### src/rtl/rx_phy_pkg.sv
// rtl/rx_phy_pkg.sv - shared RX PHY constants, comma patterns and aligner state encoding
package rx_phy_pkg;

    // Comma prefix (abcdeif) of K28.1/K28.5/K28.7 in both running disparities.
    localparam logic [6:0] COMMA_POS = 7'b1111100;
    localparam logic [6:0] COMMA_NEG = 7'b0000011;

    // Full K28.5 code groups, bit 0 = 8b/10b bit 'a'.
    localparam logic [9:0] K28_5_RDN = 10'b0101111100;
    localparam logic [9:0] K28_5_RDP = 10'b1010000011;

    typedef enum logic [1:0] {
        ALIGN_SEARCH = 2'd0,
        ALIGN_CHECK  = 2'd1,
        ALIGN_LOCKED = 2'd2
    } align_state_e;

    function automatic logic is_comma(input logic [6:0] cand);
        return (cand == COMMA_POS) || (cand == COMMA_NEG);
    endfunction

endpackage

### src/rtl/comma_detect.sv
// rtl/comma_detect.sv - combinational comma search over all 10 bit offsets of a 20-bit window
module comma_detect
    import rx_phy_pkg::*;
(
    input  logic [19:0] win_i,
    output logic [9:0]  hit_o
);

    // Offset k looks at the 7 comma bits starting at window bit k.
    always_comb begin
        hit_o = '0;
        for (int k = 0; k < 10; k++) begin
            hit_o[k] = is_comma(win_i[k +: 7]);
        end
    end

endmodule

### src/rtl/comma_symbol_aligner.sv
// rtl/comma_symbol_aligner.sv - K28.5 comma hunt, symbol lock FSM and aligned symbol output
module comma_symbol_aligner
    import rx_phy_pkg::*;
#(
    parameter int DATA_WIDTH   = 10,
    parameter int LOCK_COUNT   = 3,
    parameter int UNLOCK_COUNT = 4
) (
    input  logic                  clk,
    input  logic                  rst_n,
    input  logic [DATA_WIDTH-1:0] data_in,
    input  logic                  data_valid,
    output logic [DATA_WIDTH-1:0] data_out,
    output logic                  data_out_valid,
    output logic                  comma_det,
    output logic                  symbol_lock,
    output logic [3:0]            align_offset,
    output logic                  realign_pulse
);

    localparam int CNT_W  = $clog2(LOCK_COUNT + 1);
    localparam int MISS_W = $clog2(UNLOCK_COUNT + 1);

    align_state_e            state_q;
    logic [DATA_WIDTH-1:0]   prev_q;
    logic [3:0]              offset_q;
    logic [CNT_W-1:0]        cnt_q;
    logic [MISS_W-1:0]       miss_q;
    logic [DATA_WIDTH-1:0]   data_out_q;
    logic                    data_out_valid_q;
    logic                    comma_det_q;
    logic                    symbol_lock_q;
    logic                    realign_q;

    logic [2*DATA_WIDTH-1:0] win;
    logic [9:0]              hit_vec;
    logic                    any_hit;
    logic                    hit_cur;
    logic [3:0]              lowest_k;
    logic [3:0]              sel_k;
    logic [DATA_WIDTH-1:0]   aligned_sym;

    // Bit 0 of the window is the oldest received bit.
    assign win         = {data_in, prev_q};
    assign any_hit     = |hit_vec;
    assign hit_cur     = hit_vec[offset_q];
    assign aligned_sym = win[offset_q +: DATA_WIDTH];
    assign sel_k       = hit_cur ? offset_q : lowest_k;

    comma_detect u_comma_detect (
        .win_i (win),
        .hit_o (hit_vec)
    );

    // Lowest-offset hit, used when the current offset is not among the hits.
    always_comb begin
        lowest_k = 4'd0;
        for (int k = 9; k >= 0; k--) begin
            if (hit_vec[k]) begin
                lowest_k = 4'(k);
            end
        end
    end

    // Lock FSM with counters and registered outputs; nothing advances on stall cycles.
    always_ff @(posedge clk or negedge rst_n) begin
        if (!rst_n) begin
            state_q          <= ALIGN_SEARCH;
            prev_q           <= '0;
            offset_q         <= '0;
            cnt_q            <= '0;
            miss_q           <= '0;
            data_out_q       <= '0;
            data_out_valid_q <= 1'b0;
            comma_det_q      <= 1'b0;
            symbol_lock_q    <= 1'b0;
            realign_q        <= 1'b0;
        end else begin
            realign_q        <= 1'b0;
            data_out_valid_q <= 1'b0;
            comma_det_q      <= 1'b0;
            if (data_valid) begin
                prev_q           <= data_in;
                data_out_q       <= aligned_sym;
                data_out_valid_q <= (state_q == ALIGN_LOCKED);
                comma_det_q      <= hit_cur && (state_q == ALIGN_LOCKED);
                case (state_q)
                    ALIGN_SEARCH: begin
                        if (any_hit) begin
                            offset_q <= sel_k;
                            cnt_q    <= CNT_W'(1);
                            if (LOCK_COUNT == 1) begin
                                state_q          <= ALIGN_LOCKED;
                                symbol_lock_q    <= 1'b1;
                                data_out_valid_q <= 1'b1;
                                comma_det_q      <= hit_cur;
                            end else begin
                                state_q <= ALIGN_CHECK;
                            end
                        end
                    end
                    ALIGN_CHECK: begin
                        if (hit_cur) begin
                            if (cnt_q >= CNT_W'(LOCK_COUNT - 1)) begin
                                cnt_q            <= CNT_W'(LOCK_COUNT);
                                miss_q           <= '0;
                                state_q          <= ALIGN_LOCKED;
                                symbol_lock_q    <= 1'b1;
                                data_out_valid_q <= 1'b1;
                                comma_det_q      <= 1'b1;
                            end else begin
                                cnt_q <= cnt_q + CNT_W'(1);
                            end
                        end else if (any_hit) begin
                            offset_q <= lowest_k;
                            cnt_q    <= CNT_W'(1);
                        end
                    end
                    ALIGN_LOCKED: begin
                        if (hit_cur) begin
                            miss_q <= '0;
                        end else if (any_hit) begin
                            if (miss_q >= MISS_W'(UNLOCK_COUNT - 1)) begin
                                // Offset is kept; SEARCH replaces it on its first hit.
                                miss_q           <= '0;
                                state_q          <= ALIGN_SEARCH;
                                symbol_lock_q    <= 1'b0;
                                data_out_valid_q <= 1'b0;
                                comma_det_q      <= 1'b0;
                                realign_q        <= 1'b1;
                            end else begin
                                miss_q <= miss_q + MISS_W'(1);
                            end
                        end
                    end
                    default: begin
                        state_q <= ALIGN_SEARCH;
                    end
                endcase
            end
        end
    end

    assign data_out       = data_out_q;
    assign data_out_valid = data_out_valid_q;
    assign comma_det      = comma_det_q;
    assign symbol_lock    = symbol_lock_q;
    assign align_offset   = offset_q;
    assign realign_pulse  = realign_q;

endmodule

### config.mk
export PLATFORM = ihp-sg13g2
export DESIGN_NAME = comma_symbol_aligner
export DESIGN_NICKNAME = d
export VERILOG_FILES = /design/src/rtl/rx_phy_pkg.sv /design/src/rtl/comma_detect.sv /design/src/rtl/comma_symbol_aligner.sv
export SDC_FILE = /design/constraint.sdc
export NUM_CORES = 1
export LEC_CHECK = 0
export ABC_AREA = 1
export BUFFER_PORTS_ARGS = -buffer_cell sg13g2_buf_2
export CORE_ASPECT_RATIO = 1.75
export CORE_MARGIN = 25
export CORE_UTILIZATION = 25
export CTS_CLUSTER_DIAMETER = 40
export CTS_CLUSTER_SIZE = 7
export DETAILED_ROUTE_END_ITERATION = 16
export GPL_TIMING_DRIVEN = 0
export PLACE_DENSITY = 0.44
export SLEW_MARGIN = 20
export SYNTH_ARGS = -nofsm -noshare
export SYNTH_HDL_FRONTEND = slang
export SYNTH_SLANG_ARGS = --single-unit
### constraint.sdc
create_clock -name clk -period 3.1 [get_ports clk]
set_input_delay 0.155 -clock clk [delete_from_list [all_inputs] [get_ports clk]]
set_output_delay 0.155 -clock clk [all_outputs]
set_load 0.1 [all_outputs]
Word-level counts from Yosys, hierarchy flattened
Index checks and enable logic that the tools add are counted.
W data, S select, Z words.
{"block": "word_totals", "out_inout_bits": 18, "elab_cells": 127, "input_bits": 13, "reg_bits": 35}
{"block": "classes", "n_eq_ne": 32, "reduce_logical": 20, "muxes": 59, "order_cmp": 3, "n_shift": 1, "addsub": 2}
{"cell": "$eq A7 B2 Y1 const B", "n": 10}
{"cell": "$eq A7 B7 Y1 const B", "n": 10}
{"cell": "$mux W4", "n": 14}
{"cell": "$mux W1", "n": 23}
{"cell": "$shiftx A20 B5 Y10", "n": 1}
{"cell": "$mux W2", "n": 9}
{"cell": "$ne A2 B2 Y1 const B", "n": 8}
{"cell": "$mux W3", "n": 5}
{"cell": "$reduce_and A7 Y1", "n": 2}
{"cell": "$logic_or A1 B1 Y1", "n": 10}
{"cell": "$reduce_or A10 Y1", "n": 1}
{"cell": "$pmux W4 S2", "n": 1}
{"cell": "$pmux W1 S2", "n": 3}
{"cell": "$pmux W2 S3", "n": 1}
{"cell": "$pmux W3 S2", "n": 1}
{"cell": "$reduce_and A6 Y1", "n": 1}
{"cell": "$lt A4 B5 Y1 const B", "n": 1}
{"cell": "$reduce_and A5 Y1", "n": 1}
{"cell": "$bmux W1 S4", "n": 1}
{"cell": "$pmux W2 S2", "n": 1}
{"cell": "$reduce_bool A2 Y1", "n": 2}
{"cell": "$add A3 B1 Y3 const B", "n": 1}
{"cell": "$ge A3 B2 Y1 const B", "n": 1}
{"cell": "$ne A3 B3 Y1 const B", "n": 1}
{"cell": "8 further kinds", "n": 8}

Depth between registers and ports, before layout
{"block": "logic_depth", "ltp_word": 15, "depth_mapped": 16, "ltp_nobuf": 16}

Hierarchy
Synthesis repeated with hierarchy kept, for this count alone.
{"block": "hier_totals", "cells_unflattened": 425, "hier_area_um2": 4958.4}
{"mod": "comma_symbol_aligner", "n_inst": 1, "area_per_inst_um2": 4243.5, "seq_area_each_um2": 1665.6, "cells_per_inst": 336}
{"mod": "comma_detect", "n_inst": 1, "area_per_inst_um2": 714.9, "seq_area_each_um2": 0.0, "cells_per_inst": 89}

Worst setup path before layout
No wires, ideal clock.
{"block": "synth_path", "path_type": "reg2reg", "start": "register offset_q[1], in the netlist align_offset[1]", "end": "register offset_q[3], in the netlist align_offset[3]", "path_stages_with_launch": 13, "arrival_time_ns": 1.417, "slack_ns": 1.555, "required_time_ns": 2.972, "n_path_buf": 2, "synth_period_minus_slack_ns": 1.545, "setup_time_ns": 0.128, "cell_sequence": "dfrbpq_1 buf_8 inv_1 buf_4 nand2_1 nand3_1 nand3_1 nand2_1 nand2_2 nand2_2 nor2_2 nand3_1 o21ai_1"}
{"block": "synth_via", "elab_chain_len": 4, "elab_cells_between_ends": 5, "classes_between": "eq/ne (2); mux (2); reduce/logical (1)"}
{"element": "start: declaration", "line_no": "comma_symbol_aligner.sv:26", "text": "logic [3:0] offset_q;"}
{"element": "start signal: assignment", "line_no": "comma_symbol_aligner.sv:90", "text": "offset_q <= sel_k;"}
{"element": "start signal: assignment", "line_no": "comma_symbol_aligner.sv:115", "text": "offset_q <= lowest_k;"}
{"element": "$bmux W1 S4 (*)", "line_no": "comma_symbol_aligner.sv:46", "text": "assign hit_cur = hit_vec[offset_q];"}
{"element": "$mux W1 (not written as such) (*)", "line_no": "comma_symbol_aligner.sv:46"}
{"element": "$ne A2 B2 Y1 (no line)"}
{"element": "$reduce_and A6 Y1 (no line) (*)"}
Every way passes the cells marked *; elsewhere a longest branch is shown, timed or not. The select of a mux whose other input is x is not followed.
A chain may end at the register's enable or synchronous reset.

Worst setup path after layout
Ends and elaborated chain as after synthesis.

==> out/metrics.yaml <==
logic_synthesis:
  synth_largest_area_cell: "dfrbpq_1"
  yosys_warnings: 1
  synth.distinct_cells: 26
  yosys-top-cells-area: "dfrbpq_1 34%, nand2_1 18%, o21ai_1 10%"
  seq_area_frac_synth_pct: 34.32
  syn_inst: 427
  syn_nets: 440
  synth_area_mm2: 0.004854
  ys_ff_latch: 34
  yosysTopAreaCellShare_pct: 34.32
  syn_avg_cell_area_um2: 11.37
worst_setup_path:
  crit_type: "register to register"
  crit_path_start: "align_offset[1]$_DFFE_PN0P_"
  crit_path_start_kind: "register"
  worst_ep_required_time_ns: 3.14
  reg2reg_to: "align_offset[3]$_DFFE_PN0P_"
  worstPathMaxFanout: 8
  reg2reg_depth: 15
  rrSetupSlack_ns: 1.27
  critPathArrivalTime_ns: 1.88
  worstSetupEndpointType: "register"
  r2r-start: "align_offset[1]$_DFFE_PN0P_"
layout:
  diodes: 0
  drive_gt1_share_pct: 15.32
  fin_area_mm2: 0.005545
  fin_nets: 505
  fin_util_pct: 29.20
  syn_to_final_growth_pct: 14.24
  layout.cells.non_filler: 496
grt:
  grt_pass1_vias: 2891
  grt_use_total_pct: 5.194
  grt_max_degree: 9
  grt-ovfl-total: 0
  grt_antenna_before_repair: 0
  grt_pass1_wl_um: 20350
clock_network:
  tritoncts: "done"
  post-cts-setup-buffer-count: 0
  clkSinkCount: 34
  cts_htree_levels: 3
  root_buffer: "buf_8"
  cts.clk_slew.worst_paths_ns: 0.03
  clk_latency_ns: 0.18
  clock_path_buffers: 2
  cts_hold_buf: 0
  post_cts_resized: 0
  cts-buffers-inserted: 9
placement:
  place_inst: 481
  dp_worst_setup_slack_ns: 1.251
  gp_congestion: 0.4827
  portBuffers: 30
  post_dp_cell_area_mm2: 0.005300
  hpwlAfterDp_um: 11220
floorplanning:
  die_x_um: 155.3
  pin_count: 31
  initial_core_util_pct: 25.56
  die-area_mm2: 0.03640
  rows: 48
  taps: 0
  fp.dieH_um: 234.3
  coreArea_mm2: 0.01899
power_and_ir_drop:
  peakVddDrop_mv: 9.312
  powerDensity_mw_per_mm2: 412.3
  p_leak_nw: 848.2
  finalPower_mw: 2.286
timing:
  max_slew.worst_pin.slew_ns: 0.2791
  finalMaxSlewViolations: 0
  setup_ws_ns: 1.266
  rsz0062_at_grt: "no"
  fin_hold_ws_ns: 0.1424
  setup_viol: 0
  tns_ns: 0
  min_period_ns: 1.834
  max-slew-margin-rel_pct: 88.87
  clock_skew_ns: 0.007998
  max_freq_mhz: 545.2
  fin_crit_sh_pct: 59.17
  drv_fanout: 0
  finalHoldViolCount: 0
routing:
  ant_nets: 0
  wl_metal4_um: 854
  num_vias: 3009
  drt_iter0_drc: 189
  via_per_inst: 6.067
  drt_pre_antenna_iters: 4
  route.detailed.drc: 0
  metal2Wirelength_um: 7817
  wl_per_cell_um: 26.83
  routed_wl_um: 13310
  route.metal3.wl_um: 4636
worst_hold_path:
  hold_end: "prev_q[5]$_DFFE_PN0P_"
  min-delay-start: "data_in[5]"
  hold_class: "input pin to register"
  hold_depth: 3
run_status:
  status: "complete, no violations"
run:
  cap_violations: 0
-- cell usage after synthesis (all sizes together) --
master and instances:
nand2 134, nor2 56, o21ai 56, inv 51
dfrbpq 34, a21oi 23, nand3 22, buf 16
nor3 15, a22oi 7, nand2b 5, nand4 2
nor4 2, a21o 1, mux2 1, nand3b 1
or2 1
-- flip-flops by register name (all words and copies together) (netlist names) --
signal / flops
realign_pulse: 1
comma_det: 1
symbol_lock: 1
prev_q: 10
miss_q: 2
data_out_valid: 1
data_out: 10
align_offset: 4
state_q: 2
cnt_q: 2
-- critical path, cell delays in order, from the launching register on --
cell and delay, ns:
dfrbpq_1 0.20, buf_8 0.08, buf_1 0.16, inv_1 0.08, buf_4 0.09, buf_1 0.16
nand2_1 0.08, nand3_1 0.08, nand3_1 0.06, nand2_1 0.07, nand2_2 0.04, nand2_2 0.05
buf_1 0.17, nor2_2 0.20, nand3_1 0.12, o21ai_1 0.06
-- where the power goes --
part	internal [mW]	switching [mW]	total, mW
Combinational	0.300	0.799	1.10
Sequential	0.765	0.0646	0.830
Clock	0.219	0.138	0.357
Total	1.28	1.00	2.29
-- worst max path at each step --
stage | end | cells after the start
5_1_grt | align_offset[3]$_DFFE_PN0P_ | 15
3_5_place_dp | align_offset[3]$_DFFE_PN0P_ | 15
6_report | align_offset[3]$_DFFE_PN0P_ | 15
3_3_place_gp | align_offset[3]$_DFFE_PN0P_ | 14
4_1_cts | align_offset[3]$_DFFE_PN0P_ | 15
2_1_floorplan | align_offset[3]$_DFFE_PN0P_ | 12
-- routing by layer --
layer | share of wire [%] | track usage (%)
Metal2 | 59 | 15.39
Metal3 | 35 | 6.414
Metal4 | 6.4 | 0
Metal5 | 0 | 0
-- placed cells by master (no fill, tap or decap), drive strengths merged, types with 7 or more instances in the layout --
cell / instances
a22oi: 7
nand3: 22
o21ai: 56
dfrbpq: 34
nor3: 15
nand2: 134
nor2: 56
inv: 57
buf: 79
a21oi: 23
-- layout make-up --
cell class | instances | area (um^2)
clock buffer | 9 | 212.3
timing repair buffer | 54 | 446.3
multi-input combinational | 326 | 2731
buffer | 16 | 145.2
clock inverter | 6 | 32.66
fill | 1377 | 13440
sequential | 34 | 1666
inverter | 51 | 312.1
-- kinds of logic after synthesis --
family                 synth area share, %
and+or+nand+nor                      39.29
AOI/OAI and AO/OA                    16.59
buffers and inverters                9.421
DFF                                  34.32
muxes                               0.3739
No activity file was read; power rests on OpenSTA's default activity.
